`src/rtl/fetch_ctrl.sv`:
```
// Fetch-stage PC sequencer: issues word-aligned imem requests, applies backend
// redirects, drops stale responses and buffers instructions for decode.
module fetch_ctrl #(
  parameter  int ADDR_WIDTH = 32,
  parameter  int DEPTH      = 4,
  localparam int W          = ADDR_WIDTH - 2
) (
  input  logic         clk,
  input  logic         rst,
  input  logic [W-1:0] rst_addr,
  input  logic         backend_redirect_en,
  input  logic [W-1:0] backend_redirect_addr,
  output logic         imem_req_valid,
  input  logic         imem_req_ready,
  output logic [W-1:0] imem_req_addr,
  input  logic         imem_rsp_valid,
  input  logic [31:0]  imem_rsp_data,
  output logic         dec_valid,
  input  logic         dec_ready,
  output logic [31:0]  dec_insn,
  output logic [W-1:0] dec_pc,
  output logic [W-1:0] fetch_addr
);

  localparam int CW = $clog2(DEPTH) + 1;
  localparam int PW = $clog2(DEPTH);
  localparam logic [CW:0]   DEPTH_C = (CW+1)'(DEPTH);
  localparam logic [CW-1:0] FULL_C  = CW'(DEPTH);

  localparam logic [0:0] ST_BOOT = 1'b0;
  localparam logic [0:0] ST_RUN  = 1'b1;

  logic [0:0]    state;
  logic [CW-1:0] outstanding, outstanding_next, drop_cnt, fifo_count;
  logic [CW:0]   in_use;

  // The PC queue holds only live (non-dropped) requests, in issue order.
  logic [W-1:0]  pcq_mem [DEPTH];
  logic [PW-1:0] pcq_wr, pcq_rd;

  logic [W-1:0]  fifo_pc   [DEPTH];
  logic [31:0]   fifo_insn [DEPTH];
  logic [PW-1:0] fifo_wr, fifo_rd;

  logic req_fire, rsp_drop, fifo_push, fifo_pop;

  assign in_use         = {1'b0, outstanding} + {1'b0, fifo_count};
  assign imem_req_valid = (state == ST_RUN) && (in_use < DEPTH_C) && !backend_redirect_en;
  assign imem_req_addr  = fetch_addr;
  assign req_fire       = imem_req_valid && imem_req_ready;

  assign rsp_drop  = backend_redirect_en || (drop_cnt != '0);
  assign fifo_push = imem_rsp_valid && !rsp_drop;
  assign dec_valid = (fifo_count != '0);
  assign fifo_pop  = dec_valid && dec_ready;
  assign dec_insn  = fifo_insn[fifo_rd];
  assign dec_pc    = fifo_pc[fifo_rd];

  // NOTE: every always_comb output gets a default first so no latch is inferred.
  always_comb begin
    outstanding_next = outstanding;
    case ({req_fire, imem_rsp_valid})
      2'b10:   outstanding_next = outstanding + CW'(1);
      2'b01:   outstanding_next = outstanding - CW'(1);
      default: outstanding_next = outstanding;
    endcase
  end

  always_ff @(posedge clk) begin
    if (rst) begin
      state       <= ST_BOOT;
      fetch_addr  <= rst_addr;
      outstanding <= '0;
      drop_cnt    <= '0;
      fifo_count  <= '0;
      fifo_wr     <= '0;
      fifo_rd     <= '0;
      pcq_wr      <= '0;
      pcq_rd      <= '0;
    end else begin
      state       <= ST_RUN;
      outstanding <= outstanding_next;
      if (req_fire) pcq_wr <= pcq_wr + PW'(1);

      if (backend_redirect_en) begin
        // Everything still in flight becomes stale, including this cycle's traffic.
        fetch_addr <= backend_redirect_addr;
        drop_cnt   <= outstanding_next;
        fifo_count <= '0;
        fifo_wr    <= '0;
        fifo_rd    <= '0;
        pcq_rd     <= pcq_wr;
      end else begin
        if (req_fire) fetch_addr <= fetch_addr + W'(1);
        if (imem_rsp_valid && (drop_cnt != '0)) drop_cnt <= drop_cnt - CW'(1);
        if (fifo_push) begin
          fifo_wr <= fifo_wr + PW'(1);
          pcq_rd  <= pcq_rd + PW'(1);
        end
        if (fifo_pop) fifo_rd <= fifo_rd + PW'(1);
        case ({fifo_push, fifo_pop})
          2'b10:   fifo_count <= fifo_count + CW'(1);
          2'b01:   fifo_count <= fifo_count - CW'(1);
          default: fifo_count <= fifo_count;
        endcase
      end
    end
  end

  // NOTE: storage arrays carry no reset; the pointers and counts alone define validity.
  always_ff @(posedge clk) begin
    if (req_fire) pcq_mem[pcq_wr] <= fetch_addr;
    if (fifo_push) begin
      fifo_pc[fifo_wr]   <= pcq_mem[pcq_rd];
      fifo_insn[fifo_wr] <= imem_rsp_data;
    end
  end

  a_no_overflow: assert property (@(posedge clk) disable iff (rst)
    !(fifo_push && (fifo_count == FULL_C)));

endmodule
```
`config.mk`:
```
export PLATFORM = asap7
export DESIGN_NAME = fetch_ctrl
export DESIGN_NICKNAME = d
export VERILOG_FILES = /design/src/rtl/fetch_ctrl.sv
export SDC_FILE = /design/constraint.sdc
export NUM_CORES = 1
export LEC_CHECK = 0
export ABC_AREA = 1
export BUFFER_PORTS_ARGS = -buffer_cell BUFx4_ASAP7_75t_R
export CELL_PAD_IN_SITES_DETAIL_PLACEMENT = 2
export CELL_PAD_IN_SITES_GLOBAL_PLACEMENT = 2
export CORE_UTILIZATION = 39
export CORNER = TC
export DETAILED_ROUTE_END_ITERATION = 6
export PLACE_DENSITY = 0.89
export SETUP_SLACK_MARGIN = 10.0
export SYNTH_ARGS = -nofsm -noshare
export SYNTH_HDL_FRONTEND = slang
export SYNTH_SLANG_ARGS = --single-unit
```
`constraint.sdc`:
```
# times in ps, capacitances in fF
create_clock -name clk -period 390 [get_ports clk]
set_input_delay 19.5 -clock clk [delete_from_list [all_inputs] [get_ports clk]]
set_output_delay 19.5 -clock clk [all_outputs]
set_load 10 [all_outputs]
```
==> results.toml, run 1 <==
[worst_setup_path]
rrSetupSlack_ps = 9
endpoint_kind = "flip-flop"
path_class = "reg -> reg"
cp.arrival_ps = 465
slowest_stage = "DFFHQNx1"
path_common_cell = "AND3x1"
crit_required_ps = 474
cp_cell_sequence = "NAND2x2 > NOR2x2 > AND3x1 > AND3x1 > BUFx10 > NOR2x1 > AO21x2"
cp_num_buf_inv = 1
start_kind = "flip-flop"
cp_top_family = "simple AND/OR/NAND/NOR gates"
slowest_delay_ps = 67
cp_max_fo = 72

[global_route]
grt_pass1_wl_mm = 11.77
grt.total_usage = 0.1088
grt_max_degree = 77
grt_pass1_vias = 20759
gr-total-overflow = 0

[drt]
drt-total-wl_mm = 7.975
via_per_inst = 7.405
first_pass_iters = 4
drt_iter0_markers = 435
post_drt_wl_per_cell_um = 2.843
drtAntennaViolNets = 0
wl_m4_um = 515
route.detailed.drc = 0
dr_wl_m3_mm = 4.277
vias = 20770
m2_length_mm = 3.058

[place]
port-buffer-count = 221
gp_congestion = 0.5492
hpwlAfterDp_mm = 4.371

[timing]
hold_viol_final = 0
worst_pin_slew_ps = 245.6
post-route-period-util = 0.9758
final.setup.tns_ps = 0
slew_viol_final = 0
fmax_mhz = 2628
setup_viol = 0
finalCriticalPeriod_ps = 380.6
fin_skew_ps = 9.195
rsz0062_at_grt = "yes"
timing.slew.headroom = 0.2325
holdWs_ps = 5.425

[floorplanning]
coreArea_um2 = 718.8
die_area_um2 = 838.0
fp.dieW_um = 28.95
num_rows = 99
die_h_um = 28.95
initial_core_util = 0.3940
num_io_pins = 222

[logic_synthesis]
synth_top_cells_by_area = "DFFHQNx1 (43%), AO21x1 (20%), NOR2x1 (13%)"
yosys.area.top_type = "DFFHQNx1"
ys_types = 42
synthArstFlopShare = 0
synth_top_area_frac = 0.4324
ys_ff_latch = 420
netlist_area_um2 = 283.2
synthFlopType = "DFFHQNx1"
synth_warnings = 1
syn_avg_cell_area_um2 = 0.1308
synth_fp_nets = 2264
synth-seq-area-share = 0.4324
syn_inst = 2165

[final_layout]
syn2layout_area_growth_pct = 16.82
layout-drive-gt1-share = 0.3039
final_nets = 2638
diodes = 0
final_util = 0.4603
fill_cells = 4424

[power_and_ir_drop]
p_leak_nw = 304.7
power_density_nw_per_um2 = 13580
irDropWorstVdd_mv = 6.751

[min_path]
min-delay-path-class = "in -> reg"

[clock_network]
cts_sinks = 420
cts_max_path_buffers = 3
htreeDepth = 1
cts_made_buffers = 24
cts_tree = "done"
clock_latency_ps = 97
cts_root_buffer = "BUFx8"
clkSlewWorstSetupHoldPaths_ps = 18

[flow_run]
cap_violations = 0

[status]
outcome = "finished clean"
logic make-up (layout without fill, tap and decap cells):
logic type / Yosys count / after routing / synth area share
AO/OA/AOI/OAI: 865 / 865 / 0.2866
AND/OR/NAND/NOR: 613 / 613 / 0.1958
flip-flops: 420 / 420 / 0.4324
buffers and inverters: 260 / 652 / 0.08103
XOR/XNOR: 6 / 6 / 0.003449
adder cells (fa/ha/maj): 1 / 1 / 0.0007207
cells in the final DEF, fill, tap and decap left out, types with 4 or more instances in the layout:
cell type,n
NOR2x2,6
AOI221x1,5
DFFHQNx2,4
AO21x1,655
OA22x2,5
BUFx3,18
INVx1,55
DFFHQNx1,415
NOR2x1,407
BUFx16f,26
BUFx4,207
BUFx4f,18
AND3x1,31
NAND2x1,125
AOI22x1,7
OAI22x1,7
INVx2,9
BUFx2,278
OAI21x1,16
BUFx10,8
OA21x2,19
AO221x1,4
AO22x1,10
OR2x2,4
AO21x2,110
BUFx8,7
AND2x2,13
OR3x1,7
NAND2x2,5
BUFx6f,10
AOI21x1,23
OR4x1,4
INVx3,7
routing by layer:
layer / GRT usage / share of wire / vias up
M6: 0 / 0 / 0
M4: 0.02362 / 0.065 / 138
M1: - / - / 7969
M5: 0.01119 / 0.015 / 0
M2: 0.2358 / 0.38 / 11818
M7: 0 / 0 / -
M3: 0.2509 / 0.54 / 845
worst min-delay path, delay by kind of cell:
family,cells,cell delay [ps]
compound gates,1,22
buf+inv,4,78
synthesized netlist by cell type (2+ instances only):
cell type,number
AOI21x1,23
NAND3x2,2
NOR3x1,3
OA22x2,5
NAND2x1,125
NOR2x2,5
OR2x2,4
OA21x2,19
AO21x2,110
BUFx3,40
OAI22x1,7
INVx2,8
INVx1,58
BUFx12f,15
DFFHQNx1,420
NOR3x2,2
OA211x2,3
XNOR2x2,3
AO221x1,4
AND3x1,31
AOI221x1,5
NAND2x2,5
OR4x1,4
AND2x2,13
AOI22x1,7
NOR2x1,408
OAI21x1,16
BUFx6f,32
BUFx2,105
OR3x1,7
XOR2x2,2
AO21x1,655
AO22x1,10
worst paths after layout:
path / from / end / cells after the start
max: drop_cnt[1] / fifo_insn[1][19] / 7
min reg2reg: fifo_rd[1] / flip-flop / 2
max reg2reg: drop_cnt[1] / fifo_insn[1][19] / 7
min: imem_rsp_data[9] / fifo_insn[2][9] / 5
metrics by stage:
step | area [µm²] | cells | power, mW | worst slack, ps
after global placement | 297.3 | 2473 | 3.419 | 52.26
after floorplan | 283.2 | 2165 | 3.113 | 60.23
after global routing | 330.8 | 2805 | 4.606 | 6.655
after CTS | 328.1 | 2791 | 4.475 | 10.08
after detailed placement | 297.3 | 2473 | 3.450 | 43.53
final | 330.8 | 2805 | 4.492 | 9.421
where the power goes:
| group | switching, mW | internal, mW | total [mW] |
|---|---|---|---|
| Sequential | 0.169 | 1.68 | 1.85 |
| Combinational | 0.923 | 0.744 | 1.67 |
| Clock | 0.465 | 0.514 | 0.979 |
registers in the layout, summed over array words and instances, names as in the netlist, named ones only:
name and cells:
state 1, pcq_mem 120, drop_cnt 3, outstanding 3, fifo_pc 120, fifo_count 3, fifo_rd 2, pcq_rd 2
fifo_wr 2, pcq_wr 2, fetch_addr 30, fifo_insn 128
what timing repair did:
item	in CTS	in global routing
setup buffers	1	8
resized for setup	21	35
hold buffers	273	1
gates cloned	0	5
pin swaps	0	11
endpoints found under the hold margin	172	1
setup endpoints to repair	62	66
cell type report:
type / instances / area (µm²) / share of cell area
tap: 248 / 7.232 / 0.02186
multi-input combinational: 1485 / 137.9 / 0.4167
clock buffer: 36 / 9.390 / 0.02838
timing repair inverter: 1 / 0.08748 / 0.0002644
inverter: 68 / 3.324 / 0.01005
sequential: 420 / 122.6 / 0.3704
timing repair buffer: 539 / 49.47 / 0.1495
clock inverter: 8 / 0.9331 / 0.002820
Note: power is estimated with default switching activity, not from simulation.
==> run 2: changes to the inputs <==
--- a/config.mk
+++ b/config.mk
@@ -11,6 +11,7 @@
 export CELL_PAD_IN_SITES_GLOBAL_PLACEMENT = 2
 export CORE_UTILIZATION = 39
 export CORNER = TC
+export CTS_BUF_LIST = BUFx4_ASAP7_75t_R BUFx8_ASAP7_75t_R BUFx16f_ASAP7_75t_R
 export DETAILED_ROUTE_END_ITERATION = 6
 export PLACE_DENSITY = 0.89
 export SETUP_SLACK_MARGIN = 10.0
==> run 2 against run 1 <==
The flow now finishes with violations (setup timing). Sequential power is essentially flat. Die area is the same. Largest cell class unchanged. Critical path type is now reg -> out. Power shrank 0.35%.
==> results.toml, run 2 (synthesized netlist as in run 1, its figures left out) <==
[final_layout]
layout-drive-gt1-share = 0.3052
reg_top3 = "fifo_insn (128), fifo_pc (120), pcq_mem (120)"
largest_reg_flops = 128
layout_commonest_cell = "AO21x1"
final_nets = 2643
syn2layout_area_growth_pct = 17.02
final_cell_area_um2 = 331.4
final_cell_mix = "AO21x1 (655), DFFHQNx1 (415), NOR2x1 (407), BUFx2 (276), BUFx4 (199)"
top_register = "fifo_insn"
finalNonFillerCells = 2810
final_util = 0.4611
diodes = 0

[power_and_ir_drop]
irDropWorstVdd_mv = 6.890
p_leak_nw = 306.4
power_density_nw_per_um2 = 13500

[place]
hpwlAfterDp_mm = 4.371
dp_cells = 2473
gp_congestion = 0.5492
pre_cts_ws_ps = 43.53
place_area_um2 = 297.3
port-buffer-count = 221

[floorplanning]
num_rows = 99
die_h_um = 28.95
coreArea_um2 = 718.8
die_area_um2 = 838.0
fp.dieW_um = 28.95
num_io_pins = 222
initial_core_util = 0.3940

[timing]
setup_viol = 5
hold_viol_final = 0
timing.slew.headroom = 0.2436
worst_pin_slew_ps = 242.0
fin_ws_ps = -6.534
fin_skew_ps = 9.221
rsz0062_at_grt = "yes"
finalCriticalPeriod_ps = 396.5
fmax_mhz = 2522
slew_viol_final = 0
post-route-period-util = 1.017

[clock_network]
cts_sinks = 420
cts_max_path_buffers = 3
cts_made_buffers = 24
clock_latency_ps = 97
cts_tree = "done"
htreeDepth = 1
cts_root_buffer = "BUFx8"
clkSlewWorstSetupHoldPaths_ps = 17

[drt]
vias = 20854
route.detailed.drc = 0
via_per_inst = 7.421
drt-total-wl_mm = 7.979
first_pass_iters = 4
post_drt_wl_per_cell_um = 2.840
drt_iter0_markers = 440
drtAntennaViolNets = 0

[status]
outcome = "finished with violations"
violations = "setup timing"

[worst_setup_path]
endpoint_kind = "output port"
start_kind = "flip-flop"
cp.arrival_ps = 377
cp_max_fo = 52
crit_required_ps = 371
path_class = "reg -> out"

[flow_run]
cap_violations = 0

[global_route]
grt_max_degree = 77
grt_pass1_wl_mm = 11.76
grt.total_usage = 0.1090
gr-total-overflow = 0
grt_pass1_vias = 20759

[min_path]
min-delay-path-class = "in -> reg"
## run 2: area by class of cell
type | count | area (µm²)
Multi-Input combinational cell | 1485 | 137.9
Timing Repair inverter | 1 | 0.08748
Clock inverter | 11 | 1.108
Inverter | 68 | 3.324
Sequential cell | 420 | 122.6
Fill cell | 4438 | 387.4
Tap cell | 248 | 7.232
Timing Repair Buffer | 544 | 50.43
Clock buffer | 33 | 8.835
## run 2: final timing paths
kind / startpoint / endpoint / slack, ps / depth (start not counted)
worst max register to register: drop_cnt[0] / fifo_insn[1][0] / 22 / 8
worst max-delay path: flip-flop / dec_insn[21] / -7 / 6
worst min register to register: fifo_rd[1] / flip-flop / 69 / 2
worst min-delay path: imem_rsp_data[25] / fifo_insn[2][25] / 5 / 5
## run 2: per-stage QoR
stage / hold slack [ps] / power [mW] / TNS [ps]
after floorplan: 25.58 / 3.113 / 0
after global placement: 52.48 / 3.419 / 0
after detailed placement: 51.78 / 3.450 / 0
after CTS: 0.4782 / 4.446 / 0
after global routing: 0.4545 / 4.590 / -117.4
final: 4.531 / 4.476 / -13.91
## run 2: layer usage
| metal | vias to the layer above | global-route usage | routed length, µm |
|---|---|---|---|
| M1 | 7980 | - | - |
| M6 | 0 | 0 | 0 |
| M3 | 847 | 0.2511 | 4303 |
| M4 | 135 | 0.02459 | 543 |
| M5 | 0 | 0.01167 | 121 |
| M7 | - | 0 | 0 |
| M2 | 11892 | 0.2349 | 3011 |
## run 2: report_power, final
part	switching [mW]	internal, mW
registers	0.169	1.68
logic	0.927	0.750
clock network	0.466	0.487
total	1.56	2.91
## run 2: repair_timing
item / CTS / global route
hold endpoints to repair: 172 / 4
cloned: 0 / 5
gates resized for setup: 21 / 59
pin swaps: 0 / 25
hold buffers: 273 / 3
endpoints found under the setup margin: 62 / 62
setup buffers: 1 / 11
## run 2: worst max-delay path: stages, from the launching register on
cell and delay (ps):
DFFHQNx3 81, INVx4 20, BUFx12f 25, AO21x1 46
AO21x1 28, NAND2x1 15, BUFx4f 28
==> run 3: changes to the inputs <==
--- a/config.mk
+++ b/config.mk
@@ -5,7 +5,6 @@
 export SDC_FILE = /design/constraint.sdc
 export NUM_CORES = 1
 export LEC_CHECK = 0
-export ABC_AREA = 1
 export BUFFER_PORTS_ARGS = -buffer_cell BUFx4_ASAP7_75t_R
 export CELL_PAD_IN_SITES_DETAIL_PLACEMENT = 2
 export CELL_PAD_IN_SITES_GLOBAL_PLACEMENT = 2
@@ -13,7 +12,7 @@
 export CORNER = TC
 export CTS_BUF_LIST = BUFx4_ASAP7_75t_R BUFx8_ASAP7_75t_R BUFx16f_ASAP7_75t_R
 export DETAILED_ROUTE_END_ITERATION = 6
-export PLACE_DENSITY = 0.89
+export PLACE_DENSITY = 0.9
 export SETUP_SLACK_MARGIN = 10.0
 export SYNTH_ARGS = -nofsm -noshare
 export SYNTH_HDL_FRONTEND = slang
==> run 3 against run 2 <==
The flow now finishes without violations. Via count rose by 7.7%. Synthesized cell count rose by 8.1%. Clock skew rose by 2.9 ps. Hold slack improved by 2.2 ps. Combinational power fell by 15%. Worst setup slack improved by 10 ps. Sequential share of layout area fell by 1.5 points. Cell count rose by 6.2%.
==> results.toml, run 3 <==
[logic_synthesis]
netlist_area_um2 = 290.4
synth-seq-area-share = 0.4218
synth_fp_nets = 2439
ys_top_cells_by_count = "DFFHQNx1 (420), AO21x1 (336), OA21x2 (271), NAND2x1 (256), INVx1 (234)"
synthArstFlopShare = 0
syn_avg_cell_area_um2 = 0.1241
synth_most_common_cell = "DFFHQNx1"
ys_types = 40
synth_comb_area_leader = "compound AO/OA/AOI/OAI gates"
synthSimpleGateAreaFrac = 0.2152
yosys.area.top_type = "DFFHQNx1"
synth_warnings = 1
synth_compound_area_frac = 0.2667
syn_inst = 2340
ys_ff_latch = 420
synth_top_area_frac = 0.4218
synthFlopType = "DFFHQNx1"
yosys.area_share.adder = 0.0007030
synth_xor_area_frac = 0.006176
synth_top_cells_by_area = "DFFHQNx1 (42%), AO21x1 (10%), OA21x2 (9.5%)"

[drt]
wl_m4_um = 643
drt_iter0_markers = 528
via_per_inst = 7.525
route.detailed.drc = 0
drtAntennaViolNets = 0
m2_length_mm = 3.265
vias = 22454
post_drt_wl_per_cell_um = 2.967
drt-total-wl_mm = 8.855
dr_wl_m3_mm = 4.732
first_pass_iters = 4

[final_layout]
diodes = 0
final_cell_mix = "DFFHQNx1 (417), AO21x1 (334), OA21x2 (272), BUFx2 (271), NAND2x1 (247)"
regArea_um2 = 122.5
final_nets = 2817
syn2layout_area_growth_pct = 19.04
largest_reg_flops = 128
layout_commonest_cell = "DFFHQNx1"
reg_top3 = "fifo_insn (128), fifo_pc (120), pcq_mem (120)"
layout-drive-gt1-share = 0.4383
multi_input_area_um2 = 142.6
fill_cells = 4638
top_register = "fifo_insn"

[timing]
post-route-period-util = 0.9900
setup_viol = 0
holdWs_ps = 6.758
slew_viol_final = 0
hold_viol_final = 0
fin_skew_ps = 12.07
rsz0062_at_grt = "yes"
fin_ws_ps = 3.914
final.setup.tns_ps = 0
fmax_mhz = 2590
finalCriticalPeriod_ps = 386.1
timing.slew.headroom = 0.4120
worst_pin_slew_ps = 188.2

[clock_network]
clock_latency_ps = 98
clkSlewWorstSetupHoldPaths_ps = 18
cts_tree = "done"
cts_max_path_buffers = 3
htreeDepth = 1
cts_sinks = 420
cts_root_buffer = "BUFx8"
cts_made_buffers = 24

[worst_setup_path]
slowest_stage = "DFFHQNx3"
cp_cell_sequence = "BUFx16f > BUFx10 > NAND2x1 > OA211x2 > AO21x1 > BUFx4"
crit_required_ps = 371
r2r_end = "fetch_addr[24]"
start_kind = "flip-flop"
path_class = "reg -> out"
regToRegStartpoint = "outstanding[2]"
endpoint_kind = "output port"
rrSetupSlack_ps = 22
cp.arrival_ps = 367
reg2reg_depth = 8
cp_max_fo = 18
slowest_delay_ps = 77

[power_and_ir_drop]
p_int_mw = 2.782
power_density_nw_per_um2 = 12040
p_switching_mw = 1.378
p_clk_frac = 0.233
combPwrFrac = 0.342
power_switching_share = 0.3313
power_frac_seq = 0.425
p_leak_nw = 351.6
irDropWorstVdd_mv = 7.532
finalPower_mw = 4.161

[global_route]
grt_pass1_vias = 22214
top_usage_layer = "M3"
gr-total-overflow = 0
grt_util_m2 = 0.2517
grt_max_degree = 120
grt_use_m3 = 0.2669
grt.total_usage = 0.1172
grt_pass1_wl_mm = 12.93
gr-usage-m4 = 0.02511

[floorplanning]
die_h_um = 29.29
num_io_pins = 222
coreArea_um2 = 734.8
initial_core_util = 0.3952
fp.dieW_um = 29.29
die_area_um2 = 857.7
num_rows = 100

[min_path]
min_to = "fifo_insn[1][25]"
hold_depth = 5
min-delay-start = "imem_rsp_data[25]"
min-delay-path-class = "in -> reg"

[place]
gp_congestion = 0.5497
hpwlAfterDp_mm = 4.837
pre_cts_ws_ps = 38.21
port-buffer-count = 221

[flow_run]
cap_violations = 0

[status]
outcome = "finished clean"
[run 3: cell count changes in the layout (fill, tap and decap cells not counted), moves of 96 or more]
cell / before / now
AO21x1: 655 / 334
AO21x2: 110 / 2
INVx1: 55 / 233
NAND2x1: 125 / 247
NOR2x1: 407 / 168
OA211x2: 3 / 99
OA21x2: 19 / 272
OR2x2: 4 / 104
[run 3: layout make-up]
type | instances | area share
Clock inverter | 8 | 0.002657
Clock buffer | 33 | 0.02640
Multi-Input combinational cell | 1483 | 0.4125
Sequential cell | 420 | 0.3545
Timing Repair Buffer | 554 | 0.1529
Inverter | 235 | 0.02986
Tap cell | 251 | 0.02117
[run 3: stage by stage]
step / std cells / utilization / instance area [µm²]
after floorplan: 2340 / - / 290.4
after global placement: 2655 / 0.4217 / 309.9
after detailed placement: 2655 / 0.4217 / 309.9
after CTS: 2969 / 0.4637 / 340.7
after global routing: 2984 / 0.4704 / 345.7
final: 2984 / 0.4704 / 345.7
[run 3: metal layers]
metal / vias up / part of all wire
M7: - / 0
M2: 12757 / 0.37
M4: 194 / 0.073
M3: 1092 / 0.53
M1: 8409 / -
M5: 2 / 0.024
M6: 0 / 0
[run 3: logic make-up (layout without fill, tap and decap cells)]
family	Yosys count	count (layout)
and+or+nand+nor	700	700
DFF	420	420
buffers and inverters	438	830
AOI/OAI and AO/OA	770	771
adders and majority gates	1	1
xor gates and xnor gates	11	11
[run 3: critical path: cells and delay by family (launching register included)]
| kind | cells | cell delay (ps) |
|---|---|---|
| buffers and inverters | 3 | 105 |
| AND/OR/NAND/NOR | 1 | 10 |
| flip-flops | 1 | 77 |
| AO/OA/AOI/OAI | 2 | 60 |
[run 3: power by group through the flow]
stage	Sequential, mW	Combinational, mW	Clock, mW
after floorplan	1.79	1.02	0
after global placement	1.80	1.27	0
after detailed placement	1.80	1.30	0
after CTS	1.76	1.37	0.970
after global routing	1.78	1.47	1.01
final	1.77	1.42	0.968
[run 3: what timing repair did]
| action | in CTS | in global routing |
|---|---|---|
| resized for setup | 15 | 95 |
| endpoints found under the setup margin | 57 | 59 |
| hold buffers | 271 | 0 |
| setup buffers | 0 | 4 |
| gates cloned | 2 | 11 |
| hold endpoints to repair | 167 | 0 |
| pin swaps | 0 | 19 |
[run 3: how the worst max path moves through the flow]
stage	start	endpoint	slack, ps	cells past startpoint
after floorplan	outstanding[1]	drop_cnt[1]	51	8
after global placement	outstanding[2]	drop_cnt[1]	45	8
after detailed placement	outstanding[2]	drop_cnt[1]	38	8
after CTS	flip-flop	dec_pc[17]	4	6
after global routing	flip-flop	dec_insn[12]	-8	6
final	flip-flop	dec_insn[12]	4	6
